### config.mk
export PLATFORM = asap7
export DESIGN_NAME = inst_fetch_queue
export DESIGN_NICKNAME = d
export VERILOG_FILES = /design/src/rtl/inst_fetch_queue.sv
export SDC_FILE = /design/constraint.sdc
export NUM_CORES = 1
export LEC_CHECK = 0
export ABC_AREA = 1
export BUFFER_PORTS_ARGS = -buffer_cell BUFx2_ASAP7_75t_R
export CAP_MARGIN = 20
export CORE_MARGIN = 1
export CORE_UTILIZATION = 31
export CORNER = WC
export DETAILED_ROUTE_END_ITERATION = 6
export PLACE_DENSITY_LB_ADDON = 0.3
export SETUP_SLACK_MARGIN = 5.0
export SLEW_MARGIN = 25
export SYNTH_ARGS = -nofsm -noshare
export SYNTH_HDL_FRONTEND = slang
export SYNTH_SLANG_ARGS = --single-unit
### constraint.sdc
# times in ps, capacitances in fF
create_clock -name clk -period 1300 [get_ports clk]
set_input_delay 195 -clock clk [delete_from_list [all_inputs] [get_ports clk]]
set_output_delay 195 -clock clk [all_outputs]
set_load 0.5 [all_outputs]
### src/rtl/inst_fetch_queue.sv
// Instruction fetch front-end: owns the fetch PC, keeps at most one word request
// outstanding and buffers returned {pc, word} pairs for the core in a small FIFO.
module inst_fetch_queue #(
  parameter int unsigned DEPTH    = 4,
  parameter logic [31:0] RESET_PC = 32'h0000_0000
) (
  input  logic        clk,
  input  logic        init,
  output logic        mem_req,
  output logic [31:0] mem_adr,
  input  logic        mem_ack,
  input  logic [31:0] mem_data,
  output logic        inst_valid,
  output logic [31:0] inst,
  output logic [31:0] inst_pc,
  input  logic        inst_take,
  input  logic        redirect,
  input  logic [31:0] redirect_pc
);

  localparam int unsigned PTR_W = $clog2(DEPTH);
  localparam int unsigned CNT_W = $clog2(DEPTH + 1);
  localparam logic [CNT_W-1:0] FULL = CNT_W'(DEPTH);

  typedef struct packed {
    logic [31:0] pc;
    logic [31:0] word;
  } entry_t;

  entry_t           fifo_mem [DEPTH];
  entry_t           new_entry;
  entry_t           head_d;
  logic [31:0]      fetch_pc_q, fetch_pc_d;
  logic [PTR_W-1:0] rd_ptr_q, rd_ptr_d;
  logic [PTR_W-1:0] wr_ptr_q, wr_ptr_d;
  logic [CNT_W-1:0] count_q, count_d, count_after_pop;
  logic             discard_q, discard_d;
  logic             pending_d;
  logic             mem_req_d;
  logic [31:0]      mem_adr_d;
  logic             inst_valid_d;
  logic             ack, push, pop;
  logic             unused_redirect_lo;

  // Target is word aligned; the low address bits carry no information.
  assign unused_redirect_lo = ^redirect_pc[1:0];

  assign new_entry = '{pc: fetch_pc_q, word: mem_data};

  // mem_req doubles as the pending flag: it stays high until its ack.
  always_comb begin
    ack             = mem_req & mem_ack;
    pop             = inst_valid & inst_take;
    push            = ack & ~discard_q & ~redirect;
    count_after_pop = count_q - CNT_W'(pop);
    pending_d       = mem_req & ~ack;
    discard_d       = discard_q & ~ack;
    fetch_pc_d      = fetch_pc_q;
    rd_ptr_d        = rd_ptr_q;
    wr_ptr_d        = wr_ptr_q;
    count_d         = count_q;
    mem_req_d       = 1'b0;
    mem_adr_d       = mem_adr;
    inst_valid_d    = 1'b0;
    head_d          = '0;

    if (redirect) begin
      // Flush; an unacked request in flight becomes stale and is dropped on return.
      fetch_pc_d = {redirect_pc[31:2], 2'b00};
      rd_ptr_d   = '0;
      wr_ptr_d   = '0;
      count_d    = '0;
      discard_d  = pending_d;
    end else begin
      if (push) begin
        wr_ptr_d   = wr_ptr_q + PTR_W'(1);
        fetch_pc_d = fetch_pc_q + 32'd4;
      end
      if (pop) begin
        rd_ptr_d = rd_ptr_q + PTR_W'(1);
      end
      count_d = count_after_pop + CNT_W'(push);
    end

    mem_req_d = pending_d | (count_d < FULL);
    mem_adr_d = pending_d ? mem_adr : fetch_pc_d;

    // Head is registered; a push into an otherwise empty queue bypasses storage.
    inst_valid_d = (count_d != '0);
    if (inst_valid_d) begin
      head_d = (push && count_after_pop == '0) ? new_entry : fifo_mem[rd_ptr_d];
    end
  end

  always_ff @(posedge clk) begin
    if (!init) begin
      fetch_pc_q <= RESET_PC;
      rd_ptr_q   <= '0;
      wr_ptr_q   <= '0;
      count_q    <= '0;
      discard_q  <= 1'b0;
      mem_req    <= 1'b0;
      mem_adr    <= RESET_PC;
      inst_valid <= 1'b0;
      inst       <= '0;
      inst_pc    <= '0;
    end else begin
      fetch_pc_q <= fetch_pc_d;
      rd_ptr_q   <= rd_ptr_d;
      wr_ptr_q   <= wr_ptr_d;
      count_q    <= count_d;
      discard_q  <= discard_d;
      mem_req    <= mem_req_d;
      mem_adr    <= mem_adr_d;
      inst_valid <= inst_valid_d;
      inst       <= head_d.word;
      inst_pc    <= head_d.pc;
    end
  end

  // Storage array needs no reset; count and pointers qualify its contents.
  always_ff @(posedge clk) begin
    if (init && push) begin
      fifo_mem[wr_ptr_q] <= new_entry;
    end
  end

endmodule

[Word-level counts from Yosys, hierarchy flattened]
Memory sizes are Yosys's and may differ from the RTL's.
Cells that the tools add are included.
Cells by class
  order comparisons: 1
  reduce and logical (&&, ||, !) cells: 6
  add/subtract/negate cells: 5
  bitwise operators: 11
  muxes and demuxes: 9
Operators with widths (number)
  $mux 32: 2
  $mux 64: 1
  $add 32x3->32 const B: 1
  $and 1x1->1: 6
  $add 2x1->2 const B: 2
  $mux 2: 2
  $not 1->1: 4
  $add 3x1->3: 1
  $logic_not 3->1: 1
  $lt 3x3->1 const B: 1
  $mux 1: 3
  $mux 3: 1
  $reduce_bool 3->1: 1
  $sub 3x1->3: 1
  $logic_and 1x1->1: 2
  $reduce_and 2->1: 1
  $reduce_or 2->1: 1
  $or 1x1->1: 1
Storage, ports and cells
  output and inout bits: 98
  memory bits (writable): 256
  memories: 1
  register bits: 138
  input port bits: 69
Memory list
  fifo_mem: words 4, bits a word 64, read ports 1, clocked after memory_dff 0, wr ports 1, line 30  | entry_t fifo_mem [DEPTH];

[Logic depth before layout (Yosys ltp)]
Gate-level depths: netlist of run 1.
  word-level depth: 7
  mapped depth: 12
  depth with buffers taken out: 10

[Least setup slack after synthesis of run 1]
OpenSTA, ideal clock, no wires.
  kind: input to register
  start: input port redirect
  end: register inst[24]
  arrival time: 521.8 ps
  cell stages on the path: 12
  setup slack: 748.2 ps
  required time: 1270.0 ps
  cell sequence: BUFx3 > INVx2 > OA21x2 > NAND2x1 > INVx1 > BUFx3 > BUFx3 > NOR2x1 > OAI21x1 > NAND2x1 > AOI21x1 > AOI21x1
Between the ends
  cells in the longest elaborated chain, start to end: 6
  elaborated cells on any way between the ends: 10
RTL lines
  from (decl): line 17  | input logic redirect,
  $not 1->1: line 54  | push = ack & ~discard_q & ~redirect;
  $and 1x1->1: line 54
  $add 3x1->3: line 82  | count_d = count_after_pop + CNT_W'(push);
  $mux 3: line 67  | if (redirect) begin
  $reduce_bool 3->1: line 89  | inst_valid_d = (count_d != '0);
  $reduce_and 2->1 (no source line)
  to (signal assigned): line 116  | inst <= head_d.word;
  to (decl): line 14  | output logic [31:0] inst,
Several ways; a longest one is shown, not always the timed one.
A chain may end at the register's enable or synchronous reset.

[Worst setup path in the final report of run 1]
  start: register inst_valid
  end: register inst[7]
Between the ends
  cells in the longest elaborated chain, start to end: 6
  elaborated cells on any way between the ends: 12
RTL lines
  from (decl): line 13  | output logic inst_valid,
  from (signal assigned): line 115  | inst_valid <= inst_valid_d;
  $and 1x1->1 *: line 53  | pop = inst_valid & inst_take;
  $sub 3x1->3: line 55  | count_after_pop = count_q - CNT_W'(pop);
  $add 3x1->3: line 82
  $mux 3: line 67
  $reduce_bool 3->1: line 89
  $reduce_and 2->1 (no source line)
Every way passes the cells marked *; elsewhere a longest branch is shown, timed or not.

==> impl.org, run 1 <==
** GRT
- Entering global routing, the biggest net connects 76 pins.
- The number of global-route vias before repair was 16,460.
- Global router's overall resource usage :: 6.791%
- The first global-routing pass estimated 9008 microns of wire.
- Total grt overflow :: 0

** Setup path
- Data arrives at the worst endpoint at 802 ps.
- STA classifies the critical path endpoint as a flip-flop.
- The critical path is of the flip-flop to flip-flop type.
- STA classifies the critical path startpoint as a flip-flop.
- For the worst setup path, the data required time is 1417 ps.
- For the worst flop-to-flop path, the logic depth is 10.
- Crit-path max FO :: 55

** Timing
- Slew at the pin closest to its max-slew limit :: 233.7 ps
- Headroom to the max-slew limit came out at 26.97%.
- Maximum clock rate :: 1460 MHz
- The routed design could run at a clock period as short as 684.8 ps.
- Final worst clock skew :: 21.62 ps
- Setup repair after global routing left no endpoint under its margin.
- Setup violations remaining at the end of the flow were counted as 0.
- Final Max Slew Viols :: 0
- Summed over all failing endpoints, the final setup total negative slack is 0 ps.
- Final hold vios :: 0
- Share of the clock period used by the worst path :: 52.68%

** Clock network
- TritonCTS built the clock tree.
- TritonCTS sink count :: 394
- The tree is rooted in a BUFx8_ASAP7_75t_R.
- The number of clock buffers added by TritonCTS is 24.
- Post-CTS timing repair inserted 0 buffers for setup.
- CTS clock-pin slew for the worst setup and hold paths :: 25 ps
- For the worst-skew pair, the clock arrives at the later sink with an insertion delay of 146 ps.
- Hold-fix buffers at CTS :: 0
- Clock Tree Buf Depth :: 3
- Quantity of gates resized following cts :: 0
- Count of H-tree levels built during CTS :: 1

** Power and ir drop
- Overall power of the completed layout :: 684.2 uW
- Across the VDD grid, the largest voltage drop is 0.8838 mV.
- In this run the static leakage power is 3.773 uW.
- Ratio of total power to cell area :: 2264 nW/um^2

** Floorplanning
- The initialized floorplan defines 110 standard-cell rows.
- For this configuration, the core starts out at a cell density of 31.29%.
- Io pins :: 167
- Overall die width :: 31.92 microns
- The die covers 1019 sq um.
- Core box area :: 886.9 sq um
- Measured along the y axis, the die boundary spans 31.92 microns.

** Routing
- The first detailed-routing pass ran for 4 iterations.
- Dividing the detail-routed via count by the number of cells gives 6.778.
- In the routed design, unresolved DRC markers number 0.
- Antenna Nets Post-Route :: 0
- Drt first-iter violations :: 278
- Sum of routed wire segments on M2 :: 2639 microns
- The highest metal layer carrying signal wires in the routed design is M5.
- Wire length reported by the detailed router :: 5857 microns
- WL/cell :: 2.269 microns
- Via total after detailed routing :: 17,490
- Wire segments on M4 add up to 361 microns in the final route.
- Wire length on M3 :: 2691 microns

** Final layout
- At the end of the flow the core is filled with cells to 34.07%.
- Of the cells placed in the final design, the portion with a size suffix greater than 1 is 13.88%.
- Antenna diodes :: 0
- Final nets :: 2,357
- Compared with the post-synthesis result, the final layout area differs by 8.873%.

** Logic synthesis
- Post-synth top cells :: 652 x NOR2x1_ASAP7_75t_R, 394 x DFFHQNx1_ASAP7_75t_R, 300 x AO21x1_ASAP7_75t_R
- For this run, asynchronously set or reset flops after synthesis account for 0%.
- For this run, the number of Yosys warnings is 1.
- Counting flops and latches in the post-synthesis netlist gives 394.
- Post-synth net total :: 2,267
- Dominant cells by area after synthesis :: DFFHQNx1_ASAP7_75t_R 41%, NOR2x1_ASAP7_75t_R 21%, AO21x1_ASAP7_75t_R 9.5%
- The largest total area in the synthesized netlist belongs to DFFHQNx1_ASAP7_75t_R.
- Summing every instance area after synthesis gives 277.5 sq um.
- Dominant register cell in the synthesized netlist :: DFFHQNx1_ASAP7_75t_R
- Average cell area after synthesis :: 0.1263 sq um
- Yosys cell types :: 34
- The share of synthesized area in the top cell type comes to 41.40%.
- Synthesis handed over a netlist of 2,198 instances.
- Sequential element share of the synthesized area :: 41.40%
- Cell with the most instances after synthesis :: NOR2x1_ASAP7_75t_R

** Worst hold path
- Hold Path Class :: primary input to flip-flop
- Hold Path Cell Cnt :: 3

** Place
- The congestion estimate from routability-driven global placement came to 0.5285.
- Buffers placed on the I/O ports in this run total 164.
- Detailed placer's ending HPWL :: 3799 microns

** Job
- Across the run, the number of max-cap violations was 0.

** Status
- The run finished with clean final reports.
[worst max-delay path, cell delays in order (launching register included)]
cell and delay, ps:
DFFHQNx1_ASAP7_75t_R 90, NOR2x1_ASAP7_75t_R 39, OA21x2_ASAP7_75t_R 43, NAND2x1_ASAP7_75t_R 30, BUFx5_ASAP7_75t_R 125, BUFx5_ASAP7_75t_R 146
NOR2x1_ASAP7_75t_R 52, OAI21x1_ASAP7_75t_R 31, NAND2x1_ASAP7_75t_R 19, AOI21x1_ASAP7_75t_R 22, AOI21x1_ASAP7_75t_R 20
[sequential cells by signal (all words and copies together) (netlist names)]
| name | flops |
|---|---|
| count_q | 3 |
| discard_q | 1 |
| fetch_pc_q | 32 |
| fifo_mem | 256 |
| inst | 32 |
| inst_pc | 32 |
| inst_valid | 1 |
| mem_adr | 32 |
| mem_req | 1 |
| rd_ptr_q | 2 |
| wr_ptr_q | 2 |
[kinds of logic after synthesis]
kind of cell	synth area share, %
simple gates	26.22
flops	41.40
buf+inv	7.901
xor+xnor	1.040
compound gates	23.45
[report_power, final]
group          switching [uW]  internal (uW)  total (uW)  leakage, uW
Clock                     103            114         217        0.202
Combinational            59.8           59.8         122         2.37
Sequential               20.1            324         345         1.20
Total                     183            497         684         3.77
[cell usage in the layout (no fill, tap or decap), types with 4 or more instances in the layout]
| master | n |
|---|---|
| AND3x1_ASAP7_75t_R | 16 |
| NOR2x1_ASAP7_75t_R | 652 |
| OA21x2_ASAP7_75t_R | 6 |
| BUFx5_ASAP7_75t_R | 11 |
| BUFx2_ASAP7_75t_R | 180 |
| BUFx16f_ASAP7_75t_R | 30 |
| INVx1_ASAP7_75t_R | 182 |
| DFFHQNx1_ASAP7_75t_R | 394 |
| BUFx10_ASAP7_75t_R | 7 |
| XOR2x2_ASAP7_75t_R | 18 |
| NOR3x1_ASAP7_75t_R | 5 |
| BUFx4f_ASAP7_75t_R | 5 |
| INVx3_ASAP7_75t_R | 6 |
| OAI21x1_ASAP7_75t_R | 139 |
| AOI21x1_ASAP7_75t_R | 174 |
| OR2x2_ASAP7_75t_R | 5 |
| AO21x1_ASAP7_75t_R | 300 |
| AOI22x1_ASAP7_75t_R | 4 |
| BUFx6f_ASAP7_75t_R | 8 |
| NAND2x1_ASAP7_75t_R | 98 |
| OA211x2_ASAP7_75t_R | 4 |
| AND2x2_ASAP7_75t_R | 18 |
| NAND3x1_ASAP7_75t_R | 9 |
[per-layer routing]
| metal | track usage (%) | vias up |
|---|---|---|
| M7 | 0 | - |
| M6 | 0 | 0 |
| M5 | 1.426 | 0 |
| M4 | 1.441 | 100 |
| M3 | 13.31 | 664 |
| M2 | 16.89 | 9591 |
| M1 | - | 7139 |
[worst paths after layout]
check / startpoint / to / slack (ps)
worst min register to register: mem_adr[7]$_SDFFE_PN0N_ / mem_adr[7]$_SDFFE_PN0N_ / 99
worst min-delay path: redirect_pc[19] / mem_adr[19]$_SDFFE_PN0N_ / 87
worst max-delay path: inst_valid$_SDFF_PN0_ / inst[7]$_SDFF_PN0_ / 615
worst max register to register: inst_valid$_SDFF_PN0_ / inst[7]$_SDFF_PN0_ / 615
[layout make-up]
| class | count | area (sq um) |
|---|---|---|
| clock buffers | 36 | 8.850 |
| clock inverters | 7 | 1.064 |
| fillers | 4056 | 584.7 |
| inverters | 189 | 8.486 |
| multi-input cells | 1465 | 140.7 |
| flip-flops and latches | 394 | 114.9 |
| well taps | 276 | 8.048 |
| repair buffers | 214 | 20.11 |
[per-stage QoR]
| step | setup slack, ps | cell area (sq um) | hold slack (ps) | cells |
|---|---|---|---|---|
| finish | 615.2 | 302.2 | 86.57 | 2581 |
| global route | 584.9 | 302.2 | 75.76 | 2581 |
| CTS | 568.4 | 297.7 | 75.90 | 2564 |
| detailed placement | 422.6 | 287.8 | 98.23 | 2521 |
| global placement | 441.9 | 287.1 | 97.66 | 2517 |
| floorplan | 748.2 | 277.5 | 95.12 | 2198 |
(Power assumes the default switching activity.)
==> run 2: changes to the inputs <==
==> constraint.sdc (replaced) <==
# times in ps, capacitances in fF
create_clock -name clk -period 620 [get_ports clk]
set_input_delay 93 -clock clk [delete_from_list [all_inputs] [get_ports clk]]
set_output_delay 93 -clock clk [all_outputs]
set_load 0.5 [all_outputs]
==> impl.org, run 2 (same netlist as run 1, synthesis figures left out) <==
** Routing
- Wire length reported by the detailed router :: 5861 microns (about the same)
- DRT Pass-1 Iters :: 4 (unchanged)
- The post-detailed-route wirelength per cell is 2.216 microns (-2.4%).
- The number of antenna-violating nets in the routed design came to 0 (unchanged).
- The per-cell via count in the routed design came to 6.680 (-1.4%).
- The count of vias placed by the detailed router came to 17,670 (+1.0%).
- The wire length on M3 was 2683 microns (-0.30%).
- Drt first-iter violations :: 257 (-7.6%)
- Detailed-routed wire length on M4 :: 355 microns (-1.7%)
- The routed length on M2 is 2701 microns (+2.3%).
- The DRC violations left is 0 (unchanged).

** Setup path
- Worst endpoint required time :: 722 ps (-695 ps)
- Endpoint of the worst-slack reg-to-reg timing path :: inst[18]$_SDFF_PN0_
- The setup slack of the worst register-to-register path is 38 ps (-577 ps).
- The worst setup path is launched from a flip-flop.
- Crit-path max FO :: 26 (-53%)
- Crit path DAT :: 684 ps (-118 ps)
- Register-to-Register Path Depth :: 11 (+1)
- In this run the critical register-to-register path is launched from mem_req$_SDFF_PN0_.
- The worst setup path is captured at a flip-flop.
- Critical setup path kind :: flip-flop to flip-flop

** Floorplanning
- Core box area :: 886.9 sq um (unchanged)
- The count of pins on the block boundary came to 167 (unchanged).
- The initial core utilization is 31.29% (unchanged).
- The die area came to 1019 sq um (unchanged).
- The number of standard-cell rows in the floorplan was 110 (unchanged).
- The die extent in x is 31.92 microns (unchanged).
- The die boundary height is 31.92 microns (unchanged).

** Final layout
- Relative to the synthesized area, the layout overhead comes to 10.19%.
- Antenna diodes :: 0 (unchanged)
- Final design instance area without fill :: 305.8 sq um (+1.2%)
- More flip-flops sit in one register than any other, and that register is fifo_mem.
- In the layout the commonest cells are 652 x NOR2x1_ASAP7_75t_R, 394 x DFFHQNx1_ASAP7_75t_R, 300 x AO21x1_ASAP7_75t_R, 233 x BUFx2_ASAP7_75t_R, 182 x INVx1_ASAP7_75t_R.
- Post-layout instance count excluding filler cells :: 2,645 (+2.5%)
- Most frequent standard cell in the layout excluding fill and tap cells :: NOR2x1_ASAP7_75t_R
- Largest register FFs :: 256 (unchanged)
- The number of nets at the end of the flow came to 2,422 (+2.8%).
- The share of layout cells above drive strength 1 was 16.21% (+2.3 points).

** Timing
- The headroom to the max-slew limit came to 31.10% (+4.1 points).
- The portion of the clock cycle consumed by the worst path in the final layout was 93.84% (+41 points).
- Setup repair after global routing left no endpoint under its margin.
- Final worst clock skew :: 18.60 ps (-3.026 ps)
- Final Max Slew Viols :: 0 (unchanged)
- The shortest period the worst path allows came to 581.8 ps (-103.0 ps).
- Slew at the pin closest to its max-slew limit :: 220.5 ps (-13.22 ps)
- The hold violation total from the final report is 0 (unchanged).
- The number of endpoints failing setup at the final stage is 0 (unchanged).
- Sum of negative setup slack :: 0 ps (unchanged)
- The maximum operating frequency was 1719 MHz (+18%).

** Power and ir drop
- The power per standard cell area was 4700 nW/um^2 (+110%).
- The highest ir drop seen on vdd was 2.017 mV (+130%).
- The final total power is 1437 uW (+110%).
- Leakage power :: 3.781 uW (+0.21%)

** GRT
- Global-route wire length before repair :: 9074 microns (+0.73%)
- Global router's overall resource usage :: 6.793% (about the same)
- Via count of the first global-routing pass :: 16,770 (+1.9%)
- Pin count of the biggest net entering global routing :: 66 (-13%)
- Total grt overflow :: 0 (unchanged)

** Clock network
- The number of sinks on the clock net was 394 (unchanged).
- The number of setup buffers added after CTS came to 0 (unchanged).
- Clock Tree Buf Depth :: 3 (unchanged)
- The register clock-pin slew on the reported worst setup and hold paths came to 25 ps (about the same).
- Count of H-tree levels built during CTS :: 1 (unchanged)
- Total CTS buffers :: 24 (unchanged)
- The clock latency of the later-clocked register in the worst-skew pair is 142 ps (-3 ps).
- Clock tree from TritonCTS :: built
- Quantity of gates resized following cts :: 0 (unchanged)
- The tree is rooted in a BUFx8_ASAP7_75t_R.
- Hold-fix buffers at CTS :: 44 (+44)

** Place
- The post-DP HPWL was 4018 microns (+5.8%).
- The final weighted congestion in routability-driven placement is 0.5356 (+1.3%).
- Placed Instances :: 2,555 (+1.3%)
- Area of placed instances :: 291.4 sq um (+1.3%)
- Count of input and output buffers :: 164 (unchanged)

** Worst hold path
- Worst Hold Endpoint :: mem_adr[21]$_SDFFE_PN0N_
- Hold Path Cell Cnt :: 4 (+1)
- In this run the worst hold path is classified as primary input to flip-flop.
- Hold Path Origin :: redirect_pc[21]

** Status
- The run finished with clean final reports.

** Job
- Maximum capacitance violations :: 0 (unchanged)
run 2: worst max-delay path by stage:
stage          cells past startpoint                         to                startpoint  slack (ps)
4_1_cts                            8  fifo_mem[2][10]$_DFFE_PP_        mem_req$_SDFF_PN0_          74
3_5_place_dp                      12      inst_pc[5]$_SDFF_PN0_                 inst_take          54
3_3_place_gp                      12      inst_pc[5]$_SDFF_PN0_                 inst_take          51
2_1_floorplan                      9   mem_adr[14]$_SDFFE_PN0N_  fetch_pc_q[2]$_SDFF_PN0_         164
6_report                          11        inst[18]$_SDFF_PN0_        mem_req$_SDFF_PN0_          38
5_1_grt                           11        inst[18]$_SDFF_PN0_        mem_req$_SDFF_PN0_          20
run 2: metal layers:
| layer | part of all wire [%] | vias to the layer above | track usage [%] |
|---|---|---|---|
| M4 | 6.1 | 95 | 1.449 |
| M1 | - | 7268 | - |
| M5 | 2.1 | 0 | 1.027 |
| M2 | 46 | 9684 | 17.45 |
| M3 | 46 | 622 | 13.15 |
| M7 | 0 | - | 0 |
| M6 | 0 | 0 | 0 |
run 2: critical path: stages, from the launching register on:
cell,delay (ps)
DFFHQNx1_ASAP7_75t_R,100
INVx3_ASAP7_75t_R,25
NAND3x2_ASAP7_75t_R,42
NOR2x2_ASAP7_75t_R,47
NAND2x2_ASAP7_75t_R,31
NOR2x1_ASAP7_75t_R,26
AO21x1_ASAP7_75t_R,42
AO21x2_ASAP7_75t_R,45
BUFx6f_ASAP7_75t_R,28
BUFx16f_ASAP7_75t_R,32
BUFx16f_ASAP7_75t_R,51
AOI21x1_ASAP7_75t_R,31
run 2: metrics by stage:
stage	setup WS, ps	hold WS, ps	utilization, %
after floorplan	163.9	95.12	-
after global routing	20.04	2.579	34.48
final	38.19	8.977	34.48
after global placement	51.07	98.05	32.86
after detailed placement	53.61	98.75	32.86
after CTS	74.11	1.527	34.34
run 2: area by class of cell:
cell class	instances	area (sq um)
flip-flops and latches	394	114.9
clock buffers	34	8.923
clock inverters	8	0.9914
fillers	4082	581.1
inverters	189	8.486
multi-input cells	1465	140.7
repair buffers	279	23.75
well taps	276	8.048
run 2: report_power, final:
| group | leakage [uW] | internal (uW) | switching (uW) |
|---|---|---|---|
| clock | 0.204 | 242 | 215 |
| sequential | 1.20 | 678 | 42.1 |
| combinational | 2.38 | 128 | 128 |
==> run 3: changes to the inputs <==
--- a/config.mk
+++ b/config.mk
@@ -5,12 +5,12 @@
 export SDC_FILE = /design/constraint.sdc
 export NUM_CORES = 1
 export LEC_CHECK = 0
-export ABC_AREA = 1
 export BUFFER_PORTS_ARGS = -buffer_cell BUFx2_ASAP7_75t_R
 export CAP_MARGIN = 20
 export CORE_MARGIN = 1
 export CORE_UTILIZATION = 31
 export CORNER = WC
+export CTS_BUF_LIST = BUFx8_ASAP7_75t_R BUFx16f_ASAP7_75t_R
 export DETAILED_ROUTE_END_ITERATION = 6
 export PLACE_DENSITY_LB_ADDON = 0.3
 export SETUP_SLACK_MARGIN = 5.0
==> impl.org, run 3 <==
** Logic synthesis
- Post-synth net total :: 2,057 (-9.3%)
- Synth top area share :: 43.16% (+1.8 points)
- The fraction of registers with async set or reset after synthesis came to 0% (unchanged).
- Post-synth top cells :: 394 x DFFHQNx1_ASAP7_75t_R, 228 x BUFx2_ASAP7_75t_R, 183 x OA21x2_ASAP7_75t_R
- Average cell area after synthesis :: 0.1339 sq um (+6.1%)
- The largest total area in the synthesized netlist belongs to DFFHQNx1_ASAP7_75t_R.
- The synthesized flop and latch total came to 394 (unchanged).
- Sequential element share of the synthesized area :: 43.16% (+1.8 points)
- Cell with the most instances after synthesis :: DFFHQNx1_ASAP7_75t_R
- The count of different cell masters after synthesis is 31 (-8.8%).
- Total standard cell area after synthesis :: 266.2 sq um (-4.1%)
- Dominant register cell in the synthesized netlist :: DFFHQNx1_ASAP7_75t_R
- The total number of yosys warnings is 1 (unchanged).
- Post-synthesis instance total :: 1,988 (-9.6%)
- Yosys attributes the largest share of cell area to DFFHQNx1_ASAP7_75t_R 43%, AOI211x1_ASAP7_75t_R 8.4%, OA21x2_ASAP7_75t_R 7.0%.

** Setup path
- The worst setup path is launched from a flip-flop.
- By startpoint and endpoint, the worst setup path is classified as flip-flop to flip-flop.
- The endpoint arrival time on the critical path was 690 ps (+6 ps).
- Traced cell by cell, the critical path runs through OR4x1 -> OR5x1 -> BUFx3 -> OR4x1 -> XNOR2x1 -> AO21x1 -> OA211x2.
- The worst setup path is captured at a flip-flop.
- Buffer and inverter count on the worst path :: 1 (-3)
- Register-to-register path setup slack :: 55 ps (+17 ps)
- Slowest CP cell :: OR5x1_ASAP7_75t_R
- Grouping stages by cell kind, the critical path spends the most delay in simple AND/OR/NAND/NOR gates.
- Counting stages on the worst path, the most repeated cell is OR4x1_ASAP7_75t_R.
- Maximum cell stage delay along the critical path :: 121 ps (+21 ps)
- The data required time of the critical path is 745 ps (+23 ps).
- Crit-path max FO :: 11 (-58%)

** Final layout
- The number of nets at the end of the flow is 2,090 (-14%).
- The number of antenna cells inserted came to 0 (unchanged).
- Largest register FFs :: 256 (unchanged)
- Ranked by flip-flop count, first place goes to fifo_mem.
- Layout Area Growth over Synthesis :: 7.701%
- Top library cells by usage in the layout, fill and taps aside :: 394 x DFFHQNx1_ASAP7_75t_R, 214 x BUFx2_ASAP7_75t_R, 183 x OA21x2_ASAP7_75t_R, 159 x AO21x1_ASAP7_75t_R, 149 x INVx1_ASAP7_75t_R
- The share of layout cells above drive strength 1 came to 31.93% (+16 points).
- Leaving out fill and tap cells, the most frequent cell in the layout is DFFHQNx1_ASAP7_75t_R.

** GRT
- Global router's overall resource usage :: 7.417% (+0.62 points)
- The total overflow reported by the global router is 0 (unchanged).
- The wire length of the first global-routing pass came to 9297 microns (+2.5%).
- The number of global-route vias before repair is 16,460 (-1.8%).
- The pin count of the biggest net entering global routing came to 81 (+23%).

** Floorplanning
- The die area came to 979.9 sq um (-3.8%).
- The number of standard-cell rows in the floorplan was 108 (-1.8%).
- The count of pins on the block boundary came to 167 (unchanged).
- The core area is 853.5 sq um (-3.8%).
- The die extent in x was 31.30 microns (-1.9%).
- Starting density of the core :: 31.19% (-0.10 points)
- Die outline height :: 31.30 microns (-1.9%)

** Routing
- Antenna Nets Post-Route :: 0 (unchanged)
- The DRC violations left came to 0 (unchanged).
- The total iterations of the first detailed-routing run is 4 (unchanged).
- Wire length reported by the detailed router :: 6207 microns (+5.9%)
- The count of vias placed by the detailed router came to 17,910 (+1.3%).
- The routed length on M2 is 2689 microns (-0.44%).
- WL/cell :: 2.687 microns (+21%)
- The per-cell via count in the routed design is 7.752 (+16%).
- Wire length on M3 :: 2840 microns (+5.9%)
- The DRC marker count from the first detailed-route iteration is 348 (+35%).
- The amount of wire on M4 after detailed routing is 538 microns (+52%).

** Clock network
- The number of buffers added by the clock tree synthesis step is 24 (unchanged).
- Clock tree from TritonCTS :: built
- The tree is rooted in a BUFx8_ASAP7_75t_R.
- Clock latency reported for the late side of the worst-skew pair :: 137 ps (-5 ps)
- The number of gates resized after CTS came to 0 (unchanged).
- TritonCTS sink count :: 394 (unchanged)
- The number of levels in the clock H-tree is 1 (unchanged).
- The deepest clock path buffer count is 3 (unchanged).
- The register clock-pin slew on the reported worst setup and hold paths was 24 ps (about the same).

** Timing
- The number of endpoints failing setup at the final stage was 0 (unchanged).
- Crit path time final :: 564.9 ps (-16.88 ps)
- The headroom to the max-slew limit came to 25.24% (-5.9 points).
- Setup repair after global routing left no endpoint under its margin.
- The clock skew is 14.80 ps (-3.798 ps).
- The hold violation total from the final report came to 0 (unchanged).
- The total count of max-transition violations in the final report came to 0 (unchanged).
- The maximum operating frequency came to 1770 MHz (+3.0%).
- The portion of the clock cycle consumed by the worst path in the final layout was 91.12% (-2.7 points).
- Slew at the pin closest to its max-slew limit :: 239.2 ps (+18.73 ps)
- The setup TNS is 0 ps (unchanged).
- Post-route setup slack :: 55.08 ps (+16.88 ps)

** Place
- The pre-CTS setup slack is 55.82 ps (+2.218 ps).
- The post-DP HPWL came to 3816 microns (-5.0%).
- The final weighted congestion in routability-driven placement was 0.5612 (+4.8%).
- The number of buffers added on ports is 164 (unchanged).

** Job
- Maximum capacitance violations :: 0 (unchanged)

** Power and ir drop
- Leakage power :: 3.512 uW (-7.1%)
- The highest ir drop seen on vdd was 3.100 mV (+54%).
- Overall power of the completed layout :: 1419 uW (-1.3%)
- Ratio of total power to cell area :: 4949 nW/um^2 (+5.3%)

** Status
- The flow ran to the end, and the final reports show no timing, DRC or antenna violations.

** Worst hold path
- Hold Path Class :: primary input to flip-flop
run 3: cell types whose count changed after synthesis, moves of 86 or more:
cell                  delta
NOR2x1_ASAP7_75t_R     -519
OA21x2_ASAP7_75t_R     +177
AOI21x1_ASAP7_75t_R    -173
BUFx2_ASAP7_75t_R      +148
AO21x1_ASAP7_75t_R     -140
OAI21x1_ASAP7_75t_R    -134
AND4x1_ASAP7_75t_R     +129
AOI211x1_ASAP7_75t_R   +128
OR3x1_ASAP7_75t_R       +86
run 3: cell type report:
cell class / count / area, sq um
repair buffers: 250 / 19.71
clock inverters: 12 / 1.283
inverters: 149 / 6.590
clock buffers: 32 / 9.535
multi-input cells: 1202 / 126.8
fillers: 3788 / 566.7
well taps: 271 / 7.902
flip-flops and latches: 394 / 114.9
run 3: metrics by stage:
stage	instances	hold WS, ps	area (sq um)	utilization, %
finish	2310	7.540	286.7	33.59
CTS	2310	1.919	286.7	33.59
global placement	2232	90.35	273.2	32.01
floorplan	1988	86.08	266.2	-
global route	2310	0.7782	286.7	33.59
detailed placement	2234	90.62	273.6	32.05
run 3: power by group:
part	switching, uW	internal [uW]	total [uW]	leakage, uW
clock network	218	261	480	0.221
registers	39.2	683	724	1.21
logic	85.2	129	216	2.08
run 3: cell families after synthesis:
| kind of cell | count (synthesis) | synth area share (%) |
|---|---|---|
| simple gates | 617 | 21.35 |
| compound gates | 560 | 24.76 |
| flops | 394 | 43.16 |
| buf+inv | 392 | 9.217 |
| xor+xnor | 25 | 1.517 |
run 3: layer usage:
layer	track usage [%]	part of all wire [%]	up-vias
M1	-	-	6871
M2	18.75	43	9947
M3	14.42	46	978
M4	1.835	8.7	109
M5	1.102	2.2	2
M6	0	0	0
M7	0	0	-
run 3: timing repair:
action,CTS,global route
hold buffers,32,0
setup buffers,0,0
hold endpoints to repair,122,0
run 3: worst paths after layout:
check                           start                         to  cells after the start
max          fetch_pc_q[3]$_SDFF_PN0_   mem_adr[12]$_SDFFE_PN0N_                      7
min                      mem_data[23]  fifo_mem[0][23]$_DFFE_PP_                      2
max reg2reg  fetch_pc_q[3]$_SDFF_PN0_   mem_adr[12]$_SDFFE_PN0N_                      7
min reg2reg  mem_adr[29]$_SDFFE_PN0N_   mem_adr[29]$_SDFFE_PN0N_                      1
run 3: worst register-to-register path: stages, from the launching register on:
cell and delay (ps):
DFFHQNx1_ASAP7_75t_R 101, OR4x1_ASAP7_75t_R 71, OR5x1_ASAP7_75t_R 121, BUFx3_ASAP7_75t_R 64, OR4x1_ASAP7_75t_R 70, XNOR2x1_ASAP7_75t_R 39, AO21x1_ASAP7_75t_R 35, OA211x2_ASAP7_75t_R 54
